`src/rtl/saph_vidgen_pkg.sv`:
```
// Shared definitions for the video-generator control block: FSM states,
// staging register map and the 640x480 power-up timing.
package saph_vidgen_pkg;

    typedef enum logic [2:0] {
        ST_OFF,
        ST_RUN,
        ST_PEND,
        ST_DRAIN,
        ST_LOAD
    } state_t;

    localparam logic [3:0] ADDR_CLK_DIV = 4'd0;
    localparam logic [3:0] ADDR_H_FP    = 4'd1;
    localparam logic [3:0] ADDR_H_VID   = 4'd2;
    localparam logic [3:0] ADDR_H_BP    = 4'd3;
    localparam logic [3:0] ADDR_H_SYNC  = 4'd4;
    localparam logic [3:0] ADDR_V_FP    = 4'd5;
    localparam logic [3:0] ADDR_V_VID   = 4'd6;
    localparam logic [3:0] ADDR_V_BP    = 4'd7;
    localparam logic [3:0] ADDR_V_SYNC  = 4'd8;

    localparam int unsigned DEF_CLK_DIV = 0;
    localparam int unsigned DEF_H_FP    = 15;
    localparam int unsigned DEF_H_VID   = 639;
    localparam int unsigned DEF_H_BP    = 47;
    localparam int unsigned DEF_H_SYNC  = 95;
    localparam int unsigned DEF_V_FP    = 9;
    localparam int unsigned DEF_V_VID   = 479;
    localparam int unsigned DEF_V_BP    = 32;
    localparam int unsigned DEF_V_SYNC  = 1;

endpackage

```
`src/rtl/saph_vidgen_ctrl_regfile.sv`:
```
// Staging register file for the video timing fields, with combinational
// zero-extended readback of the addressed field.
module saph_vidgen_ctrl_regfile
    import saph_vidgen_pkg::*;
#(
    parameter int unsigned div_width = 6,
    parameter int unsigned x_width   = 10,
    parameter int unsigned y_width   = 10
) (
    input  logic                 clk,
    input  logic                 rst,
    input  logic                 we,
    input  logic [3:0]           addr,
    input  logic [15:0]          wdata,
    output logic [15:0]          rdata,
    output logic [div_width-1:0] clk_div,
    output logic [x_width-1:0]   h_fp,
    output logic [x_width-1:0]   h_vid,
    output logic [x_width-1:0]   h_bp,
    output logic [x_width-1:0]   h_sync,
    output logic [y_width-1:0]   v_fp,
    output logic [y_width-1:0]   v_vid,
    output logic [y_width-1:0]   v_bp,
    output logic [y_width-1:0]   v_sync
);

    always_ff @(posedge clk) begin
        if (rst) begin
            clk_div <= div_width'(DEF_CLK_DIV);
            h_fp    <= x_width'(DEF_H_FP);
            h_vid   <= x_width'(DEF_H_VID);
            h_bp    <= x_width'(DEF_H_BP);
            h_sync  <= x_width'(DEF_H_SYNC);
            v_fp    <= y_width'(DEF_V_FP);
            v_vid   <= y_width'(DEF_V_VID);
            v_bp    <= y_width'(DEF_V_BP);
            v_sync  <= y_width'(DEF_V_SYNC);
        end else if (we) begin
            // Addresses 9..15 fall through to default and are dropped.
            case (addr)
                ADDR_CLK_DIV: clk_div <= wdata[div_width-1:0];
                ADDR_H_FP:    h_fp    <= wdata[x_width-1:0];
                ADDR_H_VID:   h_vid   <= wdata[x_width-1:0];
                ADDR_H_BP:    h_bp    <= wdata[x_width-1:0];
                ADDR_H_SYNC:  h_sync  <= wdata[x_width-1:0];
                ADDR_V_FP:    v_fp    <= wdata[y_width-1:0];
                ADDR_V_VID:   v_vid   <= wdata[y_width-1:0];
                ADDR_V_BP:    v_bp    <= wdata[y_width-1:0];
                ADDR_V_SYNC:  v_sync  <= wdata[y_width-1:0];
                default: ;
            endcase
        end
    end

    always_comb begin
        rdata = '0;
        case (addr)
            ADDR_CLK_DIV: rdata = 16'(clk_div);
            ADDR_H_FP:    rdata = 16'(h_fp);
            ADDR_H_VID:   rdata = 16'(h_vid);
            ADDR_H_BP:    rdata = 16'(h_bp);
            ADDR_H_SYNC:  rdata = 16'(h_sync);
            ADDR_V_FP:    rdata = 16'(v_fp);
            ADDR_V_VID:   rdata = 16'(v_vid);
            ADDR_V_BP:    rdata = 16'(v_bp);
            ADDR_V_SYNC:  rdata = 16'(v_sync);
            default:      rdata = '0;
        endcase
    end

endmodule

```
`src/rtl/saph_vidgen_ctrl.sv`:
```
// Video-generator control: commits staged timing to the active registers at a
// vsync boundary after draining the generator. Optional PEND watchdog: SAPH_VIDGEN_CTRL_TIMEOUT_EN.
module saph_vidgen_ctrl
    import saph_vidgen_pkg::*;
#(
    parameter int unsigned div_width     = 6,
    parameter int unsigned x_width       = 10,
    parameter int unsigned y_width       = 10,
    parameter int unsigned drain_cycles  = 4,
    parameter int unsigned timeout_width = 20
) (
    input  logic                 clk,
    input  logic                 rst,
    input  logic                 reg_we,
    input  logic [3:0]           reg_addr,
    input  logic [15:0]          reg_wdata,
    output logic [15:0]          reg_rdata,
    input  logic                 run,
    input  logic                 apply,
    input  logic                 vsync,
    output logic                 en,
    output logic [div_width-1:0] vga_clk_div,
    output logic [x_width-1:0]   h_fp_width,
    output logic [x_width-1:0]   h_vid_width,
    output logic [x_width-1:0]   h_bp_width,
    output logic [x_width-1:0]   h_sync_width,
    output logic [y_width-1:0]   v_fp_width,
    output logic [y_width-1:0]   v_vid_width,
    output logic [y_width-1:0]   v_bp_width,
    output logic [y_width-1:0]   v_sync_width,
    output logic                 busy,
    output logic                 applied,
    output logic                 timeout
);

    localparam logic [7:0] DRAIN_LAST = 8'(drain_cycles - 1);

    logic [div_width-1:0] stg_clk_div;
    logic [x_width-1:0]   stg_h_fp, stg_h_vid, stg_h_bp, stg_h_sync;
    logic [y_width-1:0]   stg_v_fp, stg_v_vid, stg_v_bp, stg_v_sync;

    saph_vidgen_ctrl_regfile #(
        .div_width (div_width),
        .x_width   (x_width),
        .y_width   (y_width)
    ) u_regfile (
        .clk     (clk),
        .rst     (rst),
        .we      (reg_we),
        .addr    (reg_addr),
        .wdata   (reg_wdata),
        .rdata   (reg_rdata),
        .clk_div (stg_clk_div),
        .h_fp    (stg_h_fp),
        .h_vid   (stg_h_vid),
        .h_bp    (stg_h_bp),
        .h_sync  (stg_h_sync),
        .v_fp    (stg_v_fp),
        .v_vid   (stg_v_vid),
        .v_bp    (stg_v_bp),
        .v_sync  (stg_v_sync)
    );

    state_t     state, state_nx;
    logic       vsync_q;
    logic       vsync_rise;
    logic       commit, commit_nx;
    logic [7:0] drain_cnt, drain_cnt_nx;

    assign vsync_rise = vsync & ~vsync_q;

`ifdef SAPH_VIDGEN_CTRL_TIMEOUT_EN
    localparam logic [timeout_width-1:0] TMO_LAST = {{(timeout_width-1){1'b1}}, 1'b0};

    logic [timeout_width-1:0] tmo_cnt, tmo_cnt_nx;
    logic                     timeout_q, timeout_nx;
    assign timeout = timeout_q;
`else
    assign timeout = 1'b0;
`endif

    always_comb begin
        state_nx     = state;
        commit_nx    = commit;
        drain_cnt_nx = '0;
`ifdef SAPH_VIDGEN_CTRL_TIMEOUT_EN
        tmo_cnt_nx   = '0;
        timeout_nx   = timeout_q;
`endif
        case (state)
            ST_OFF: begin
                if (apply) begin
                    state_nx = ST_LOAD;
`ifdef SAPH_VIDGEN_CTRL_TIMEOUT_EN
                    timeout_nx = 1'b0;
`endif
                end else if (run) begin
                    state_nx = ST_RUN;
                end
            end
            ST_RUN: begin
                if (apply) begin
                    state_nx = ST_PEND;
`ifdef SAPH_VIDGEN_CTRL_TIMEOUT_EN
                    timeout_nx = 1'b0;
`endif
                end else if (!run) begin
                    state_nx  = ST_DRAIN;
                    commit_nx = 1'b0;
                end
            end
            ST_PEND: begin
                if (vsync_rise) begin
                    state_nx  = ST_DRAIN;
                    commit_nx = 1'b1;
                end
`ifdef SAPH_VIDGEN_CTRL_TIMEOUT_EN
                else if (tmo_cnt == TMO_LAST) begin
                    state_nx   = ST_DRAIN;
                    commit_nx  = 1'b1;
                    timeout_nx = 1'b1;
                end else begin
                    tmo_cnt_nx = tmo_cnt + 1'b1;
                end
`endif
            end
            ST_DRAIN: begin
                if (drain_cnt == DRAIN_LAST) begin
                    state_nx = commit ? ST_LOAD : ST_OFF;
                end else begin
                    drain_cnt_nx = drain_cnt + 8'd1;
                end
            end
            ST_LOAD: begin
                state_nx  = run ? ST_RUN : ST_OFF;
                commit_nx = 1'b0;
            end
            default: state_nx = ST_OFF;
        endcase
    end

    assign en      = (state == ST_RUN) || (state == ST_PEND);
    assign busy    = (state == ST_PEND) || (state == ST_DRAIN) || (state == ST_LOAD);
    assign applied = (state == ST_LOAD);

    always_ff @(posedge clk) begin
        if (rst) begin
            state     <= ST_OFF;
            vsync_q   <= 1'b0;
            commit    <= 1'b0;
            drain_cnt <= '0;
`ifdef SAPH_VIDGEN_CTRL_TIMEOUT_EN
            tmo_cnt   <= '0;
            timeout_q <= 1'b0;
`endif
        end else begin
            state     <= state_nx;
            vsync_q   <= vsync;
            commit    <= commit_nx;
            drain_cnt <= drain_cnt_nx;
`ifdef SAPH_VIDGEN_CTRL_TIMEOUT_EN
            tmo_cnt   <= tmo_cnt_nx;
            timeout_q <= timeout_nx;
`endif
        end
    end

    // Copy samples staging before this edge, so a write landing in the LOAD
    // cycle stays in staging for the next commit.
    always_ff @(posedge clk) begin
        if (rst) begin
            vga_clk_div  <= div_width'(DEF_CLK_DIV);
            h_fp_width   <= x_width'(DEF_H_FP);
            h_vid_width  <= x_width'(DEF_H_VID);
            h_bp_width   <= x_width'(DEF_H_BP);
            h_sync_width <= x_width'(DEF_H_SYNC);
            v_fp_width   <= y_width'(DEF_V_FP);
            v_vid_width  <= y_width'(DEF_V_VID);
            v_bp_width   <= y_width'(DEF_V_BP);
            v_sync_width <= y_width'(DEF_V_SYNC);
        end else if (state == ST_LOAD) begin
            vga_clk_div  <= stg_clk_div;
            h_fp_width   <= stg_h_fp;
            h_vid_width  <= stg_h_vid;
            h_bp_width   <= stg_h_bp;
            h_sync_width <= stg_h_sync;
            v_fp_width   <= stg_v_fp;
            v_vid_width  <= stg_v_vid;
            v_bp_width   <= stg_v_bp;
            v_sync_width <= stg_v_sync;
        end
    end

endmodule

```
`config.mk`:
```
export PLATFORM = asap7
export DESIGN_NAME = saph_vidgen_ctrl
export DESIGN_NICKNAME = d
export VERILOG_FILES = /design/src/rtl/saph_vidgen_pkg.sv /design/src/rtl/saph_vidgen_ctrl_regfile.sv /design/src/rtl/saph_vidgen_ctrl.sv
export SDC_FILE = /design/constraint.sdc
export NUM_CORES = 1
export LEC_CHECK = 0
export ABC_AREA = 0
export BUFFER_PORTS_ARGS = -buffer_cell BUFx2_ASAP7_75t_R
export CAP_MARGIN = 20
export CORE_MARGIN = 1
export CORE_UTILIZATION = 46
export CORNER = BC
export CTS_CLUSTER_SIZE = 24
export DETAILED_ROUTE_END_ITERATION = 6
export PLACE_DENSITY = 0.69
export SETUP_SLACK_MARGIN = 15.0
export SLEW_MARGIN = 0
export SYNTH_ARGS = -nofsm -noshare
export SYNTH_HDL_FRONTEND = slang
export SYNTH_SLANG_ARGS = --single-unit
```
`constraint.sdc`:
```
# times in ps, capacitances in fF
create_clock -name clk -period 170 [get_ports clk]
set_input_delay 17 -clock clk [delete_from_list [all_inputs] [get_ports clk]]
set_output_delay 17 -clock clk [all_outputs]
set_load 5 [all_outputs]
```
Yosys cells after proc, flatten, opt, wreduce, memory -nomap -nowiden
Index checks and enable logic that the tools add are counted.
- logic and storage cells: 77
- output and inout bits: 106
- input port bits: 26
- register bits after elaboration: 185
- reductions and logical operators: 18
- bitwise operators: 3
- equal/unequal tests: 19
- mux-type cells: 14
- add/subtract/negate cells: 1
- operators by type and width (operator ; number):
    $pmux 10 s9 ; 1
    $mux 3 ; 7
    $reduce_and 2->1 ; 9
    $eq 4x3->1 const B ; 4
    $pmux 3 s5 ; 1
    $add 8x1->8 const B ; 1
    $eq 4x2->1 const B ; 2
    $eq 8x2->1 const B ; 1
    $ne 2x2->1 const B ; 4
    $reduce_and 4->1 ; 2
    $eq 3x2->1 const B ; 2
    $ne 3x3->1 const B ; 2
    $eq 4x1->1 const B ; 1
    $eq 4x4->1 const B ; 1
    $logic_not 4->1 ; 1
    $mux 1 ; 4
    $eq 3x1->1 const B ; 1
    $eq 3x3->1 const B ; 1
    $logic_not 3->1 ; 1
    $logic_or 1x1->1 ; 3
    $pmux 1 s3 ; 1
    $reduce_bool 3->1 ; 1
    $reduce_or 3->1 ; 1
    $not 1->1 ; 2
    $and 1x1->1 ; 1

Logic depth before layout (Yosys ltp)
Gate-level depths: netlist of run 1.
- depth after elaboration: 4
- depth in mapped cells: 9
- gate-level depth less buffers: 5

Hierarchy
From an unflattened synthesis of run 1, not the netlist that was laid out.
- cell total of the unflattened synthesis: 1070
- area, all modules: 129.281 um^2
- modules (own cells, without submodules) (module ; cells each ; instances ; area an instance (um^2) ; seq. area each (um^2)):
    saph_vidgen_ctrl_regfile ; 585 ; 1 ; 68.497 ; 25.078
    saph_vidgen_ctrl ; 485 ; 1 ; 60.784 ; 28.868

Worst setup path after synthesis of run 1
OpenSTA, ideal clock, no wires.
- kind: reg2out
- from: register state[0]
- to: output busy
- buffers on the path: 4
- arrival time: 163.0 ps
- stages on the path, launching flop included: 9
- data required time: 153.0 ps
- path slack: -10.0 ps
- cells stage by stage: DFFHQNx1 > BUFx6f > NAND2x2 > OR2x2 > BUFx6f > INVx4 > BUFx6f > BUFx4f > AO21x1
- elaborated cells on any way between the ends: 5
- classes of those cells: eq/ne: 3; reduce/logical: 2
- RTL lines (element ; RTL line ; RTL):
    from (decl) ; saph_vidgen_ctrl.sv:64 ; state_t state, state_nx;
    from (signal assigned) ; saph_vidgen_ctrl.sv:157 ; state <= state_nx;
    $eq 3x3->1 ; -- ;
    named net applied ; saph_vidgen_ctrl.sv:32 ; output logic applied,
    $logic_or 1x1->1 ; saph_vidgen_ctrl.sv:143 ; assign busy = (state == ST_PEND) || (state == ST_DRAIN) || (state == ST_LOAD);
    to (decl) ; saph_vidgen_ctrl.sv:31 ; output logic busy,
The timed path passes the listed nets, and every way through them passes these cells.

Worst setup path after layout of run 1
- from: register u_regfile.v_vid[1]
- to: output reg_rdata[1]
- word-level cells in the longest chain between the ends: 1
- RTL lines (element ; RTL line ; RTL):
    from (decl) ; saph_vidgen_ctrl_regfile.sv:22 ; output logic [y_width-1:0] v_vid,
    from (signal assigned) ; saph_vidgen_ctrl_regfile.sv:35 ; v_vid <= y_width'(DEF_V_VID);
    from (signal assigned) ; saph_vidgen_ctrl_regfile.sv:47 ; ADDR_V_VID: v_vid <= wdata[y_width-1:0];
    $pmux 10 s9 ; saph_vidgen_ctrl_regfile.sv:57 ; case (addr)
    to (decl) ; saph_vidgen_ctrl.sv:17 ; output logic [15:0] reg_rdata,
No other way between the ends.

==> impl_results.md, run 1 <==
- CTS Buf Count: 17
- CTS Sinks: ~190
- Via-to-Cell Ratio: around 7.1
- Synth cell types: 32
- WL/cell: between 2 and 2.5 um
- Peak supply drop: roughly 0.011 V
- Worst Hold Class: in2reg
- RSZ-0062 raised after global routing: true
- Post-route ant nets: 0
- CP endpoint kind: output pin
- Failing checks: setup timing
- Worst Clk Skew: about 4.5 ps
- # rows: between 50 and 60
- Die width: 18.21 um
- Max-Slew Margin vs Limit: 0.7750
- Cell Area, Synth: between 100 and 150 sq um
- Crit start category: flip-flop
- Detailed-router iteration count before antenna repair: 4
- Synth-to-layout area growth: 33.94%
- Critical-path cell list: INVx1 -> AND5x1 -> AO221x1 -> OR4x1 -> BUFx3
- Mean post-synth cell area: approximately 0.13 sq um
- Vias in the first global route: 8461
- Mapped Cells: ~940
- Final Hold Viols: 0
- Final worst-path cycle share: 1.289
- CTS tree: built
- Clk slew on worst S/H paths: roughly 14 ps
- Critical Path RT: 153 ps
- First-pass GRT wire length: about 4.4 mm
- Worst-case clock buffer depth: 2
- Synthesis Warnings: 1
- N_diodes: 0
- #FFs+latches synth: about 190
- GP Congestion: about 0.56
- Tmin final: 219.1 ps
- Worst path slowest cell: DFFHQNx1
- Worst hold start: reg_wdata[1]
- Iter 0 DRT Violations: around 180
- Total gr overflow: 0
- Gr usage total: 0.1060
- Final core utilization: 0.6295
- FMAX: approximately 4600 MHz
- Die extent in y: between 15 and 20 um
- Critical path class: reg2out
- CP Launch Point: u_regfile.v_vid[1]
- Power Total: 5.144 mW
- Die area: roughly 330 sq um
- Crit Path Max Fanout: 2
- # placed instances: roughly 1.2k
- Worst slew pin tran: between 70 and 80 ps
- Commonest cells after routing, fill and taps aside: 181 x DFFHQNx1, 131 x BUFx3, 123 x NAND2x1, 123 x BUFx2, 119 x INVx1
- Crit path DAT: ~200 ps
- Ratio of cells with drive above 1 in the final layout: 0.4885
- Worst hold slack: about 2.2 ps
- Reg2Reg Launch Point: state[1]
- Status: finished, violations left
- Largest net degree at the start of global routing: 42
- Final setup vio count: just under 80
- Max-cap viol count: 0
- Port Buffer Count: ~120
- P_leak: 129.4 nW
- Final std cells w/o fill: about 1.3k
- Setup slack after layout: -49.13 ps
- Routed vias: between 9k and 10k
- Pwr Density: between 30000 and 40000 mW/mm^2
- Initial Util: 0.4700
- Final Max Slew Viols: 0
- Root buffer cell: BUFx4
- I/O pin count: 132
- Setup_tns: -1973 ps
- Most common cell after layout, fill and taps aside: DFFHQNx1
- Detail Placement HPWL: 2.000 mm
- Clk Latency, worst-skew pair: 65 ps
- Max H-tree Level: 4
- Placeable core area: 257.2 sq um
- Final #Nets: about 1.2k
- CP max stage delay: approximately 41 ps
- Routed WL: 2.970 mm
- Residual DRC: 0
- Sequential share of the synthesized area: 0.4463
## critical path: cells and delay by family (launching register included)
family                 cells  cell delay [ps]
buffers and inverters      2               30
flip-flops                 1               41
AND/OR/NAND/NOR            2               44
AO/OA/AOI/OAI              1               23
## area by class of cell
| type | instances | area [sq um] |
|---|---|---|
| clock inverters | 5 | 0.4666 |
| tie cells | 7 | 0.3062 |
| fillers | 1254 | 95.29 |
| multi-input cells | 549 | 59.05 |
| well taps | 118 | 3.441 |
| flip-flops and latches | 185 | 54.00 |
| clock buffers | 27 | 5.642 |
| repair buffers | 322 | 33.36 |
| inverters | 125 | 5.642 |
## worst paths after layout
check                                    endpoint  slack (ps)  cells past startpoint
worst min-delay path            u_regfile.h_fp[1]           2                      4
worst min register to register  u_regfile.h_bp[1]          47                      2
worst max-delay path                 reg_rdata[1]         -49                      5
worst max register to register     v_vid_width[1]         -33                     10
## kinds of logic after synthesis
kind of cell    Yosys count  share of synthesized area
simple gates            323                     0.2417
compound gates          221                     0.2069
buf+inv                 203                    0.09951
flops                   185                     0.4463
xor+xnor                  4                   0.005307
other cells               1                  0.0003618
## what timing repair did
action / in CTS / in global routing
resized for setup: 100 / 109
endpoints found under the hold margin: 113 / 4
pin swaps: 41 / 40
hold buffers: 33 / 2
gates cloned: 9 / 7
setup buffers: 65 / 32
setup endpoints to repair: 79 / 127
## through the flow
stage | worst slack (ps) | cell area [sq um]
6_report | -49.13 | 161.9
4_1_cts | -49.87 | 153.3
3_5_place_dp | -11.78 | 133.2
3_3_place_gp | -11.33 | 133.2
5_1_grt | -55.29 | 161.9
2_1_floorplan | -0.8215 | 121.6
## cell usage after synthesis (all sizes together)
library cell	instances	area share
XOR2	4	0.0053
OR4	22	0.019
OA31	1	0.0018
OR2	39	0.029
AO21	71	0.051
OR5	6	0.0058
AO221	3	0.0036
AND3	7	0.0051
TIELO	1	0.00036
AND5	2	0.0019
NOR2	5	0.0036
NOR3	2	0.0027
OAI21	3	0.0029
DFFHQN	185	0.45
OAI22	33	0.040
OA21	3	0.0025
AND4	8	0.0068
BUF	78	0.054
AO22	1	0.0011
INV	125	0.046
OR3	36	0.026
OA211	103	0.099
AO222	3	0.0043
NAND2	185	0.13
AND2	11	0.0080
## metal layers
| layer | vias up | wire [um] | GRT usage |
|---|---|---|---|
| M1 | 3655 | - | - |
| M2 | 5107 | 1121 | 0.2593 |
| M3 | 617 | 1431 | 0.2066 |
| M4 | 100 | 326 | 0.02643 |
| M5 | 0 | 91 | 0.02596 |
| M6 | 0 | 0 | 0 |
| M7 | - | 0 | 0 |
## registers in the layout (all words and copies together), names as in the netlist
register           count
commit                 1
drain_cnt              8
h_bp_width            10
h_fp_width            10
h_sync_width          10
h_vid_width           10
state                  3
u_regfile.clk_div      6
u_regfile.h_bp        10
u_regfile.h_fp        10
u_regfile.h_sync      10
u_regfile.h_vid       10
u_regfile.v_bp        10
u_regfile.v_fp        10
u_regfile.v_sync      10
u_regfile.v_vid       10
v_bp_width            10
v_fp_width            10
v_sync_width          10
v_vid_width           10
vga_clk_div            6
vsync_q                1
## power by group
part	total [mW]	internal, mW	switching [mW]
clock	1.59	0.945	0.646
combinational	1.64	0.810	0.834
sequential	1.91	1.86	0.0529
Note: power is estimated with default switching activity, not from simulation.
==> inputs of run 2 (changes only) <==
Settings changed: PLACE_DENSITY 0.69 to 0.67, SKIP_LAST_GASP set to 1.
Clock period 170 ps to 235 ps, I/O delays scaled along.
==> run 2 against run 1 <==
The flow now finishes without violations. Count of clock-buffer cells in the layout fell by 3. Flip-flop and latch count unchanged. First-iteration DRC count is 27% higher. Routed wire length shrank 11%. Core utilization fell by 8.3 points. Critical path depth is the same. Non-clock buffer count down 128. Critical endpoint is now reg_rdata[0].
==> impl_results.md, run 2 (same netlist as run 1, synthesis figures left out) <==
- Pint: 2.315 mW (-36%)
- Worst Hold Class: in2reg
- CTS tree: built
- Setup_tns: 0 ps (+1973 ps)
- Crit Path Max Fanout: 2 (unchanged)
- Final core utilization: 0.5463 (-0.08316)
- Final #Nets: 1105 (-10%)
- P_leak: 98.00 nW (-24%)
- Final Hold Viols: 0 (unchanged)
- Residual DRC: 0 (unchanged)
- Clk slew on worst S/H paths: 15 ps (about the same)
- Pwr Density: 23600 mW/mm^2 (-26%)
- Die width: 18.21 um (unchanged)
- Via-to-Cell Ratio: 7.116 (+0.44%)
- Vias in the first global route: 7709 (-8.9%)
- Detail Placement HPWL: 1.840 mm (-8.0%)
- Synth-to-layout area growth: 16.25%
- CTS Buf Count: 17 (unchanged)
- Gr usage total: 0.09727 (-0.008687)
- CP endpoint kind: output pin
- Ratio of cells with drive above 1 in the final layout: 0.3645 (-0.1241)
- Worst Clk Skew: 5.329 ps (+0.8304 ps)
- Die area: 331.6 sq um (unchanged)
- Status: complete, no violations
- N_diodes: 0 (unchanged)
- Peak supply drop: 0.008537 V (-24%)
- Crit path DAT: 199 ps (-3 ps)
- Power Total: 3.316 mW (-36%)
- Die extent in y: 18.21 um (unchanged)
- CP max stage delay: 42 ps (+2 ps)
- Combinational power share: 0.242 (-0.077)
- Routed vias: 8610 (-9.2%)
- Register share of total power: 0.417 (+0.046)
- Iter 0 DRT Violations: 224 (+27%)
- Total gr overflow: 0 (unchanged)
- Worst-case clock buffer depth: 2 (unchanged)
- Placeable core area: 257.2 sq um (unchanged)
- Root buffer cell: BUFx4
- R2R cell count: 6 (-4)
- Clk network pwr share: 0.341 (+0.032)
- Routed WL: 2.655 mm (-11%)
- I/O pin count: 132 (unchanged)
- # rows: 59 (unchanged)
- FMAX: about 4500 MHz
- Max H-tree Level: 4 (unchanged)
- Tmin final: about 220 ps
- Most common cell after layout, fill and taps aside: NAND2x1
- GP Congestion: 0.5725 (+3.0%)
- Clk Latency, worst-skew pair: 66 ps (about the same)
- Final setup vio count: 0 (-100%)
- Detailed-router iteration count before antenna repair: 4 (unchanged)
- Commonest cells after routing, fill and taps aside: 184 x NAND2x1, 183 x DFFHQNx1, 132 x BUFx2
- First-pass GRT wire length: 4.047 mm (-8.3%)
- Final worst-path cycle share: 0.9458
- Max-Slew Margin vs Limit: 0.6431 (-0.1319)
- Hold Path Depth: 3 (-1)
- Post-route ant nets: 0 (unchanged)
- Critical Path RT: 212 ps (+58 ps)
- Initial Util: 0.4700 (unchanged)
- Worst slew pin tran: 114.2 ps (+42.21 ps)
- CTS Sinks: 185 (unchanged)
- WL/cell: 2.194 um (-1.1%)
- Flop2flop setup slack: 51 ps (+84 ps)
- Max-cap viol count: 0 (unchanged)
- Worst path slowest cell: DFFHQNx1
- Switch Pwr: 1.001 mW (-35%)
- Crit start category: flip-flop
- Largest net degree at the start of global routing: 73 (+74%)
- RSZ-0062 raised after global routing: true
- Port Buffer Count: 118 (unchanged)
- Sw Share: 0.3020 (+0.004108)
- Final Max Slew Viols: 0 (unchanged)
- Critical-path cell list: INVx2 -> AND4x1 -> AO221x1 -> OR4x1 -> BUFx3
- Critical path class: reg2out
run 2: cell types whose count changed in the layout (fill, tap and decap cells not counted), sizes merged:
cell,delta
INV,+3
NOR3,-1
BUF,-131
CKINVDC,+1
run 2: final timing paths:
check	start	end
hold reg to reg	h_bp_width[0]	h_bp_width[0]
hold / removal	rst	h_vid_width[1]
setup reg to reg	state[0]	v_vid_width[4]
setup / recovery	u_regfile.h_sync[0]	reg_rdata[0]
run 2: cell type report:
class / instances / area, sq um
Timing Repair inverter: 1 / 0.08748
Tap cell: 118 / 3.441
Fill cell: 1404 / 116.7
Multi-Input combinational cell: 548 / 54.95
Tie cell: 7 / 0.3062
Timing Repair Buffer: 194 / 15.92
Sequential cell: 185 / 53.98
Inverter: 125 / 5.613
Clock buffer: 24 / 5.220
Clock inverter: 8 / 1.006
run 2: power by group through the flow:
stage | Sequential (mW) | Combinational, mW | Clock [mW]
floorplan | 1.42 | 0.617 | 0
global placement | 1.43 | 0.741 | 0
detailed placement | 1.43 | 0.742 | 0
CTS | 1.38 | 0.790 | 1.14
global route | 1.39 | 0.836 | 1.17
finish | 1.38 | 0.803 | 1.13
run 2: per-stage QoR:
| step | worst slack, ps | hold WS (ps) | cells | cell area, sq um |
|---|---|---|---|---|
| final | 12.74 | 2.297 | 1210 | 140.5 |
| after floorplan | 48.50 | 26.46 | 943 | 121.1 |
| after global routing | 3.584 | 1.104 | 1210 | 140.5 |
| after detailed placement | 22.21 | 39.40 | 1130 | 129.8 |
| after CTS | 9.138 | 0.1017 | 1202 | 139.7 |
| after global placement | 22.88 | 39.27 | 1130 | 129.8 |
run 2: worst max-delay path: cells and delay by family, from the launching register on:
kind,cells,cell delay (ps)
compound gates,1,24
flops,1,42
buf+inv,2,27
simple gates,2,39
run 2: routing by layer:
metal,share of wire,wire [um],GRT usage
M4,0.099,264,0.03695
M3,0.46,1217,0.1806
M2,0.41,1093,0.2360
M6,0,0,0
M5,0.030,79,0.02509
M7,0,0,0
run 2: timing repair:
action,in CTS,in global routing
setup buffers,19,6
pin swaps,4,3
resized for setup,15,5
setup endpoints to repair,9,9
gates cloned,2,0
endpoints found under the hold margin,69,7
hold buffers,19,2
